===== src/rtl/rr_arbiter_32.sv =====
// Round-robin arbiter for a shared 32-way one-hot select path. The grant is held
// until the owner releases, withdraws its request, or reaches the MAX_HOLD limit.
module rr_arbiter_32 #(
  parameter int N_REQ    = 32,
  parameter int IDX_W    = 5,
  parameter int MAX_HOLD = 16
) (
  input  logic             clk,
  input  logic             rst_n,
  input  logic [N_REQ-1:0] req,
  input  logic             done,
  output logic [N_REQ-1:0] gnt,
  output logic [IDX_W-1:0] gnt_idx,
  output logic             gnt_valid,
  output logic             timeout
);

  // An unlimited hold (MAX_HOLD = 0) still needs a one-bit counter to keep widths legal.
  localparam int CNT_W = (MAX_HOLD == 0) ? 1 : $clog2(MAX_HOLD + 1);

  typedef enum logic [1:0] {IDLE, GRANT, GAP} state_t;

  state_t           state, state_nx;
  logic [IDX_W-1:0] ptr, ptr_nx;
  logic [IDX_W-1:0] gnt_idx_nx;
  logic [IDX_W-1:0] pick_idx;
  logic             pick_found;
  logic [CNT_W-1:0] hold_cnt, hold_cnt_nx;
  logic             hold_at_max;
  logic             timeout_nx;

  // Priority search starting at ptr; the 5-bit sum wraps 31 -> 0 on its own.
  always_comb begin
    logic [IDX_W-1:0] cand;
    pick_found = 1'b0;
    pick_idx   = ptr;
    cand       = ptr;
    for (int i = 0; i < N_REQ; i++) begin
      cand = ptr + IDX_W'(i);
      if (!pick_found && req[cand]) begin
        pick_found = 1'b1;
        pick_idx   = cand;
      end
    end
  end

  assign hold_at_max = (MAX_HOLD != 0) && (hold_cnt == CNT_W'(MAX_HOLD));

  // NOTE: every variable gets a default before the case so no path leaves one unassigned (no latches).
  always_comb begin
    state_nx    = state;
    ptr_nx      = ptr;
    gnt_idx_nx  = gnt_idx;
    hold_cnt_nx = hold_cnt;
    timeout_nx  = 1'b0;
    case (state)
      IDLE: begin
        hold_cnt_nx = '0;
        if (pick_found) begin
          gnt_idx_nx  = pick_idx;
          hold_cnt_nx = CNT_W'(1);
          state_nx    = GRANT;
        end
      end
      GRANT: begin
        if (done || !req[gnt_idx] || hold_at_max) begin
          state_nx    = GAP;
          ptr_nx      = gnt_idx + IDX_W'(1);
          hold_cnt_nx = '0;
          // A release by done or withdrawal takes precedence over the hold limit.
          timeout_nx  = !done && req[gnt_idx] && hold_at_max;
        end else if (MAX_HOLD != 0) begin
          hold_cnt_nx = hold_cnt + CNT_W'(1);
        end
      end
      GAP: begin
        hold_cnt_nx = '0;
        state_nx    = IDLE;
      end
      default: state_nx = IDLE;
    endcase
  end

  // NOTE: sequential state uses non-blocking assignments so all registers update together at the edge.
  always_ff @(posedge clk or negedge rst_n) begin
    if (!rst_n) begin
      state    <= IDLE;
      ptr      <= '0;
      gnt_idx  <= '0;
      hold_cnt <= '0;
      timeout  <= 1'b0;
    end else begin
      state    <= state_nx;
      ptr      <= ptr_nx;
      gnt_idx  <= gnt_idx_nx;
      hold_cnt <= hold_cnt_nx;
      timeout  <= timeout_nx;
    end
  end

  // Outputs derive only from registers; the decode is fed by gnt_idx alone, so gnt is one-hot or zero.
  assign gnt_valid = (state == GRANT);
  assign gnt       = gnt_valid ? (N_REQ'(1) << gnt_idx) : '0;

endmodule


===== config.mk =====
export PLATFORM = asap7
export DESIGN_NAME = rr_arbiter_32
export DESIGN_NICKNAME = d
export VERILOG_FILES = /design/src/rtl/rr_arbiter_32.sv
export SDC_FILE = /design/constraint.sdc
export NUM_CORES = 1
export LEC_CHECK = 0
export ABC_CLOCK_PERIOD_IN_PS = 540
export BUFFER_PORTS_ARGS = -buffer_cell BUFx2_ASAP7_75t_R
export CAP_MARGIN = 25
export CORE_UTILIZATION = 40
export CORNER = BC
export DETAILED_ROUTE_END_ITERATION = 10
export GPL_TIMING_DRIVEN = 0
export REMOVE_ABC_BUFFERS = 1
export SYNTH_ARGS = -nofsm -noshare
export SYNTH_HDL_FRONTEND = slang
export SYNTH_SLANG_ARGS = --single-unit

===== constraint.sdc =====
# times in ps, capacitances in fF
create_clock -name clk -period 540 [get_ports clk]
set_clock_uncertainty 5 [all_clocks]
set_input_delay 108 -clock clk [delete_from_list [all_inputs] [get_ports clk]]
set_output_delay 108 -clock clk [all_outputs]
set_load 2 [all_outputs]

==> flow_metrics.env, run 1 <==
export IMPL_status="finished clean"
export IMPL_wl_mm=3.74
export IMPL_place_ws_ps=-97.0
export IMPL_grt_max_degree=36
export IMPL_grt_pass1_wl_mm=5.35
export IMPL_antennaDiodeCount=0
export IMPL_grt_pass1_vias=9523
export IMPL_place_congestion=0.651
export IMPL_slowest_stage="DFFASRHQNx1"
export IMPL_ys_warn_count=1
export IMPL_ios=74
export IMPL_start_util_pct=40.3
export IMPL_die_h_um=19.1
export IMPL_clkTransAtPathRegs_ps=16
export IMPL_path_buf_inv=4
export IMPL_nFillCells=1574
export IMPL_hold_viol_final=0
export IMPL_clock_sinks=18
export IMPL_worstPathCellList="BUFx12f > BUFx16f > CKINVDCx8 > XNOR2x2 > BUFx3 > OR3x1 > OAI21x1 > AOI22x1 > AND4x1 > AND4x2 > AND4x2 > AND3x4 > AND5x2 > AND2x4 > AND3x4 > AND2x2 > OR4x1 > XNOR2x1 > OA21x2"
export IMPL_max_stage_delay_ps=52
export IMPL_hpwl_mm=2.91
export IMPL_fp_row_count=63
export IMPL_drt_first_iter_violations=368
export IMPL_drv_slew=0
export IMPL_hold_slack_ps=38.6
export IMPL_min_path_type="register to register"
export IMPL_finalCritPeriodShare_pct=99.3
export IMPL_htree_levels=1
export IMPL_ys_types=51
export IMPL_root_buffer="BUFx4"
export IMPL_cpLargestDelayFamily="simple AND/OR/NAND/NOR gates"
export IMPL_via_per_inst=8.88
export IMPL_dieArea_um2=365
export IMPL_ant_nets=0
export IMPL_seq_area_frac_synth_pct=5.84
export IMPL_relSlewSlack_pct=66.2
export IMPL_ys_ff_latch=18
export IMPL_die_x_um=19.1
export IMPL_first_pass_iters=4
export IMPL_port_buffers=73
export IMPL_fin_ws_ps=3.87
export IMPL_route_detailed_drc=0
export IMPL_worstMarginPinSlew_ps=108
export IMPL_avgSynthCellArea_um2=0.108
export IMPL_synth_async_reset_ratio_pct=100
export IMPL_clock_latency_ps=38
export IMPL_synthesis_area_um2=117
export IMPL_fin_nets=1220
export IMPL_final_area_um2=131
export IMPL_critPathArrivalTime_ps=557
export IMPL_track_usage_pct=11.6
export IMPL_vias=11600
export IMPL_cts_inserted_buffers=3
export IMPL_syn_to_final_growth_pct=11.6
export IMPL_core_area_um2=290
export IMPL_syn_inst=1084
export IMPL_drt_wirelength_per_cell_um=2.85
export IMPL_cts_path_max_buffers=2
export IMPL_startpoint_type="register"
export IMPL_gr_total_overflow=0
export IMPL_critPathCaptureType="register"
export IMPL_cap_viol_max_count=0
export IMPL_fin_crit_ps=536
export IMPL_critPathMaxFanout=20
export IMPL_cts_hold_fix_buffers=0
export IMPL_timing_fmax_mhz=1870
export IMPL_drive_gt1_share_pct=43.9
export IMPL_synth_main_ff_cell="DFFASRHQNx1"
export IMPL_worstSetupPathType="register to register"
export IMPL_cts_tree="done"
export IMPL_worstPathRequired_ps=561
export IMPL_setup_viol_count_final=0
export IMPL_dpl_cell_area_um2=123
==> layer usage <==
metal	track usage [%]	routed length, um	vias up
M7	0.202	7	-
M6	0.121	4	3
M5	1.60	98	3
M4	1.78	450	129
M3	24.3	1850	926
M2	27.7	1330	6299
M1	-	-	4271
==> worst paths after layout <==
path                                          from                      end  slack (ps)  cells past startpoint
max in group asynchronous                    rst_n     state[0]$_DFFE_PN0P_         448                      1
min in group asynchronous                    rst_n  hold_cnt[2]$_DFFE_PN0P_          70                      1
setup reg to reg                ptr[2]$_DFFE_PN0P_   gnt_idx[0]$_DFFE_PN0P_           4                     19
hold reg to reg            hold_cnt[2]$_DFFE_PN0P_  hold_cnt[2]$_DFFE_PN0P_          39                      1
setup / recovery                ptr[2]$_DFFE_PN0P_   gnt_idx[0]$_DFFE_PN0P_           4                     19
hold / removal             hold_cnt[2]$_DFFE_PN0P_  hold_cnt[2]$_DFFE_PN0P_          39                      1
==> state kept, by name, summed over array words and instances (netlist names) <==
name      count
state         2
timeout       1
gnt_idx       5
ptr           5
hold_cnt      5
==> logic make-up after synthesis <==
family / count (synthesis) / synth area share [%]
other: 1 / 0.0374
DFF: 18 / 5.84
AOI/OAI and AO/OA: 423 / 43.2
buffers and inverters: 158 / 8.98
xor gates and xnor gates: 43 / 5.92
and+or+nand+nor: 441 / 36.0
==> cell usage after synthesis (all sizes together), types with 18 or more instances <==
library cell  instances  area [um2]
XNOR2                40        6.44
AOI211               23        4.02
OR3                  92        8.05
AO21                 96        8.43
DFFASRHQN            18        6.82
AO221                21        3.06
AOI21                24        2.80
INV                  85        3.78
NAND2                75        6.74
OAI21                32        3.73
OA211                97        11.3
AND4                 25        2.60
AND2                 73        6.62
OA21                 63        6.43
NOR3                 21        3.37
AND3                 64        5.85
OR2                  28        2.45
NOR2                 35        3.06
BUF                  73        6.72
==> metrics by stage <==
step | util (%) | TNS [ps] | instances
6_report | 45.0 | 0 | 1310
5_1_grt | 45.0 | -0.111 | 1310
4_1_cts | 43.2 | 0 | 1262
3_5_place_dp | 42.4 | -584 | 1240
3_3_place_gp | 41.3 | -2234 | 1227
2_1_floorplan | - | -1556 | 1028
==> final cells by class <==
class                      instances  area, um2  share of cell area [%]
sequential                        18       6.82                    5.23
tap                              126       3.67                    2.81
inverter                          85       4.13                    3.16
timing repair buffer             150       14.4                    11.0
clock buffer                       4      0.481                   0.369
tie                               18      0.787                   0.603
multi-input combinational        909        100                    76.8
==> timing repair <==
item	in CTS	in global routing
setup buffers	18	42
gates cloned	0	6
endpoints found under the setup margin	7	5
pin swaps	6	26
resized for setup	9	15
==> cell usage in the layout (no fill, tap or decap), types with 28 or more instances in the layout <==
cell and instances:
BUFx2 73, OR3x1 90, BUFx3 57, OA211x2 97
XNOR2x2 38, AND2x2 69, OR2x2 28, OAI21x1 32
NOR2x1 34, AO21x1 94, INVx1 79, OA21x2 63
AND3x1 61, NAND2x1 71
Power of run 1 is left out: the tool's default activity adds up to more than one toggle a clock period on the data nets, which glitch-free logic cannot reach.
==> run 2, diff against run 1 <==
- CELL_PAD_IN_SITES_DETAIL_PLACEMENT: default -> 0
- CELL_PAD_IN_SITES_GLOBAL_PLACEMENT: default -> 2
- CORE_UTILIZATION: 40 -> 39
- PLACE_DENSITY_LB_ADDON: default -> 0.1
==> run 2 against run 1 <==
Net effect: critical path depth stayed put; global-route usage is 1.2 points higher; largest cell class unchanged; non-clock buffer count is 7 lower; first-iteration DRC count is 24% lower; cell count is 0.76% lower; cell area is 0.88% lower; hold slack worse by 0.64 ps; sequential cell count stayed put; sequential share of layout area hardly changed; core utilization is 0.95 points lower.
==> flow_metrics.env, run 2 (synthesis gave the netlist of run 1 again) <==
export IMPL_setup_viol_count_final=0
export IMPL_status="finished clean"
export IMPL_vias=11500
export IMPL_cap_viol_max_count=0
export IMPL_fin_crit_ps=540
export IMPL_cts_hold_fix_buffers=0
export IMPL_grt_pass1_wl_mm=5.80
export IMPL_min_path_type="register to register"
export IMPL_cts_inserted_buffers=3
export IMPL_worstMarginPinSlew_ps=128
export IMPL_worstSetupPathType="register to register"
export IMPL_root_buffer="BUFx4"
export IMPL_critPathCaptureType="register"
export IMPL_critPathArrivalTime_ps=560
export IMPL_cts_tree="done"
export IMPL_core_area_um2=294
export IMPL_gr_total_overflow=0
export IMPL_clkTransAtPathRegs_ps=15
export IMPL_first_pass_iters=4
export IMPL_final_common_cell="OA211x2"
export IMPL_r2r_end="gnt_idx[3]$_DFFE_PN0P_"
export IMPL_track_usage_pct=12.8
export IMPL_slowest_stage="DFFASRHQNx1"
export IMPL_hpwl_mm=3.18
export IMPL_reg2reg_from="ptr[2]$_DFFE_PN0P_"
export IMPL_grt_max_degree=36
export IMPL_ios=74
export IMPL_hold_viol_final=0
export IMPL_worstPathCellList="BUFx12f > BUFx12 > INVx6 > XNOR2x2 > OR2x2 > OA33x2 > AO211x2 > OR3x2 > OR4x2 > BUFx3 > AO21x1 > OA211x2 > AO221x1 > OA211x2 > OA21x2 > OA211x2 > OA21x2 > OA21x2 > OAI21x1"
export IMPL_grt_pass1_vias=9639
export IMPL_die_h_um=19.3
export IMPL_antennaDiodeCount=0
export IMPL_wl_mm=4.10
export IMPL_cts_path_max_buffers=2
export IMPL_crit_end="gnt_idx[3]$_DFFE_PN0P_"
export IMPL_route_detailed_drc=0
export IMPL_syn_to_final_growth_pct=10.7
export IMPL_r2r_slack_ps=0.05
export IMPL_worstPathRequired_ps=560
export IMPL_clock_sinks=18
export IMPL_critPathMaxFanout=20
export IMPL_r2r_cells=19
export IMPL_via_per_inst=8.86
export IMPL_port_buffers=73
export IMPL_fp_row_count=63
export IMPL_hold_slack_ps=37.9
export IMPL_drt_first_iter_violations=278
export IMPL_drt_wirelength_per_cell_um=3.15
export IMPL_timing_fmax_mhz=1850
export IMPL_relSlewSlack_pct=60.0
export IMPL_layout_common_cells="97 x OA211x2, 94 x AO21x1, 90 x OR3x1, 79 x INVx1, 73 x BUFx2"
export IMPL_die_x_um=19.3
export IMPL_clock_latency_ps=38
export IMPL_dieArea_um2=373
export IMPL_drv_slew=0
export IMPL_nFillCells=1670
export IMPL_startpoint_type="register"
export IMPL_place_congestion=0.619
export IMPL_cp_startpoint="ptr[2]$_DFFE_PN0P_"
export IMPL_ant_nets=0
export IMPL_largestRegisters="gnt_idx x5, hold_cnt x5, ptr x5"
export IMPL_start_util_pct=39.8
export IMPL_fin_nets=1211
export IMPL_setup_tns_ps=0
export IMPL_finalCritPeriodShare_pct=100
export IMPL_htree_levels=1
export IMPL_max_stage_delay_ps=52
export IMPL_drive_gt1_share_pct=43.6
==> run 2: cell count changes in the layout (fill, tap and decap cells not counted), moves of 2 or more <==
| cell | previous run | this run |
|---|---|---|
| BUFx10 | 1 | 4 |
| BUFx4 | 7 | 5 |
| BUFx3 | 57 | 51 |
| BUFx12f | 8 | 6 |
==> run 2: critical path, delay by kind of cell, from the launching register on <==
family | cells | cell delay (ps)
flip-flops | 1 | 52
AO/OA/AOI/OAI | 11 | 227
AND/OR/NAND/NOR | 3 | 91
buffers and inverters | 4 | 85
XOR/XNOR | 1 | 38
==> run 2: area by class of cell <==
type / instances / area [um2] / share of cell area (%)
multi-input cells: 907 / 100 / 77.5
repair buffers: 143 / 13.7 / 10.6
flip-flops and latches: 18 / 6.82 / 5.27
inverters: 85 / 3.92 / 3.03
well taps: 126 / 3.67 / 2.84
tie cells: 18 / 0.787 / 0.609
clock buffers: 3 / 0.306 / 0.237
==> run 2: metal layers <==
metal | global-route usage, % | wire length [um]
M4 | 2.31 | 333
M3 | 27.1 | 2040
M5 | 1.33 | 86
M6 | 0 | 0
M2 | 30.6 | 1630
M7 | 0 | 0
==> run 2: through the flow <==
stage          area [um2]  worst slack, ps  cells  util (%)
2_1_floorplan         111             -239   1028         -
3_3_place_gp          120             -358   1227      40.8
3_5_place_dp          123             -101   1241      41.9
4_1_cts               127             1.62   1277      43.2
5_1_grt               129           -0.966   1300      44.0
6_report              129           0.0528   1300      44.0
==> run 2: timing repair <==
action                                  in CTS  in global routing
setup buffers                               31                 24
gates resized for setup                     14                 13
endpoints found under the setup margin       7                  5
cloned                                       2                  0
pin swaps                                   13                 19
==> run 2: worst min path at each step <==
stage,startpoint,end,depth (start not counted)
after global routing,hold_cnt[2]$_DFFE_PN0P_,hold_cnt[2]$_DFFE_PN0P_,1
after global placement,hold_cnt[2]$_DFFE_PN0P_,hold_cnt[2]$_DFFE_PN0P_,1
after floorplan,hold_cnt[2]$_DFFE_PN0P_,hold_cnt[2]$_DFFE_PN0P_,1
after CTS,hold_cnt[2]$_DFFE_PN0P_,hold_cnt[2]$_DFFE_PN0P_,1
final,hold_cnt[2]$_DFFE_PN0P_,hold_cnt[2]$_DFFE_PN0P_,1
after detailed placement,hold_cnt[2]$_DFFE_PN0P_,hold_cnt[2]$_DFFE_PN0P_,1
Power of run 2 is left out for the same reason.
==> run 3, diff against run 2 <==
- ABC_CLOCK_PERIOD_IN_PS: 540 -> 555
- clock period: 540 -> 555 ps (I/O delays scaled with it)
==> run 3 against run 2 <==
Net effect: largest cell class unchanged; cell area fell by 0.32%; hold slack improved by 0.16 ps; die area stayed put; via count fell by 0.69%; worst setup slack better by 4.5 ps; critical path depth is 1 higher.
==> flow_metrics.env, run 3 (synthesis gave the netlist of run 1 again) <==
export IMPL_max_stage_delay_ps=52
export IMPL_root_buffer="BUFx4"
export IMPL_rsz0062_at_grt="false"
export IMPL_dieArea_um2=373
export IMPL_critPathCaptureType="register"
export IMPL_cts_tree="done"
export IMPL_drt_first_iter_violations=299
export IMPL_cts_inserted_buffers=3
export IMPL_status="finished clean"
export IMPL_cts_path_max_buffers=2
export IMPL_drive_gt1_share_pct=43.5
export IMPL_worstPathRequired_ps=575
export IMPL_worstMarginPinSlew_ps=124
export IMPL_setup_tns_ps=0
export IMPL_worstPathCellList="BUFx12f > BUFx12 > INVx4 > XNOR2x2 > BUFx3 > NAND2x1 > OA33x2 > AND2x4 > OR3x2 > OR4x2 > BUFx3 > AO21x1 > OA211x2 > AO221x1 > OA211x2 > OA21x2 > OA211x2 > OA21x2 > OA21x2 > OAI21x1"
export IMPL_die_h_um=19.3
export IMPL_gr_total_overflow=0
export IMPL_ios=74
export IMPL_largestRegisters="gnt_idx x5, hold_cnt x5, ptr x5"
export IMPL_grt_max_degree=36
export IMPL_route_detailed_drc=0
export IMPL_layout_common_cells="97 x OA211x2, 94 x AO21x1, 90 x OR3x1, 79 x INVx1, 73 x BUFx2"
export IMPL_cap_viol_max_count=0
export IMPL_place_congestion=0.619
export IMPL_critPathArrivalTime_ps=570
export IMPL_final_common_cell="OA211x2"
export IMPL_antennaDiodeCount=0
export IMPL_fp_row_count=63
export IMPL_via_per_inst=8.80
export IMPL_fin_crit_ps=550
export IMPL_min_path_type="register to register"
export IMPL_drv_slew=0
export IMPL_hpwl_mm=3.18
export IMPL_grt_pass1_wl_mm=5.71
export IMPL_setup_viol_count_final=0
export IMPL_startpoint_type="register"
export IMPL_fin_nets=1211
export IMPL_htree_levels=1
export IMPL_clock_latency_ps=38
export IMPL_critPathMaxFanout=21
export IMPL_cts_hold_fix_buffers=0
export IMPL_clkTransAtPathRegs_ps=15
export IMPL_relSlewSlack_pct=61.2
export IMPL_min_path_cells=1
export IMPL_vias=11400
export IMPL_port_buffers=73
export IMPL_wl_mm=4.04
export IMPL_first_pass_iters=4
export IMPL_syn_to_final_growth_pct=10.3
export IMPL_timing_fmax_mhz=1820
export IMPL_critical_path_depth=20
export IMPL_ant_nets=0
export IMPL_slowest_stage="DFFASRHQNx1"
export IMPL_track_usage_pct=12.5
export IMPL_start_util_pct=39.8
export IMPL_grt_pass1_vias=9527
export IMPL_clock_sinks=18
export IMPL_r2r_cells=20
export IMPL_hold_viol_final=0
export IMPL_worstSetupPathType="register to register"
export IMPL_finalCritPeriodShare_pct=99.2
export IMPL_drt_wirelength_per_cell_um=3.11
export IMPL_core_area_um2=294
export IMPL_die_x_um=19.3
export IMPL_path_buf_inv=5
export IMPL_cpLargestDelayFamily="compound AO/OA/AOI/OAI gates"
-- run 3: metal layers --
| layer | global-route usage (%) | part of all wire (%) | wire [um] | up-vias |
|---|---|---|---|---|
| M1 | - | - | - | 4248 |
| M2 | 30.2 | 40 | 1610 | 6459 |
| M3 | 26.6 | 50 | 2020 | 659 |
| M4 | 2.19 | 8.3 | 336 | 76 |
| M5 | 1.19 | 2.1 | 84 | 0 |
| M6 | 0 | 0 | 0 | 0 |
| M7 | 0 | 0 | 0 | - |
-- run 3: path summary, 6_finish.rpt --
kind | start | end | slack (ps)
max | ptr[2]$_DFFE_PN0P_ | gnt_idx[3]$_DFFE_PN0P_ | 5
min | hold_cnt[2]$_DFFE_PN0P_ | hold_cnt[2]$_DFFE_PN0P_ | 38
max reg2reg | ptr[2]$_DFFE_PN0P_ | gnt_idx[3]$_DFFE_PN0P_ | 5
min reg2reg | hold_cnt[2]$_DFFE_PN0P_ | hold_cnt[2]$_DFFE_PN0P_ | 38
max in group asynchronous | rst_n | ptr[0]$_DFFE_PN0P_ | 459
min in group asynchronous | rst_n | hold_cnt[3]$_DFFE_PN0P_ | 74
-- run 3: layout make-up --
class	count	area (um2)
timing repair buffer	142	13.3
tap	126	3.67
sequential	18	6.82
tie	18	0.787
clock buffer	3	0.306
inverter	85	3.85
multi-input combinational	908	100
fill	1666	165
-- run 3: per-stage QoR --
stage | util, % | cell area, um2 | setup slack (ps) | hold slack, ps | instances
after detailed placement | 41.9 | 123 | -86.0 | 37.7 | 1241
after CTS | 42.6 | 125 | 1.12 | 37.9 | 1260
after global placement | 40.8 | 120 | -343 | 37.6 | 1227
final | 43.9 | 129 | 4.59 | 38.1 | 1300
after global routing | 43.9 | 129 | 0.302 | 39.9 | 1300
after floorplan | - | 111 | -224 | 35.6 | 1028
-- run 3: repair_timing --
item                       in CTS  in global routing
pin swaps                       5                 13
gates cloned                    1                  1
setup buffers                  15                 40
gates resized for setup        10                  9
setup endpoints to repair       7                  5
Power of run 3 is left out for the same reason.
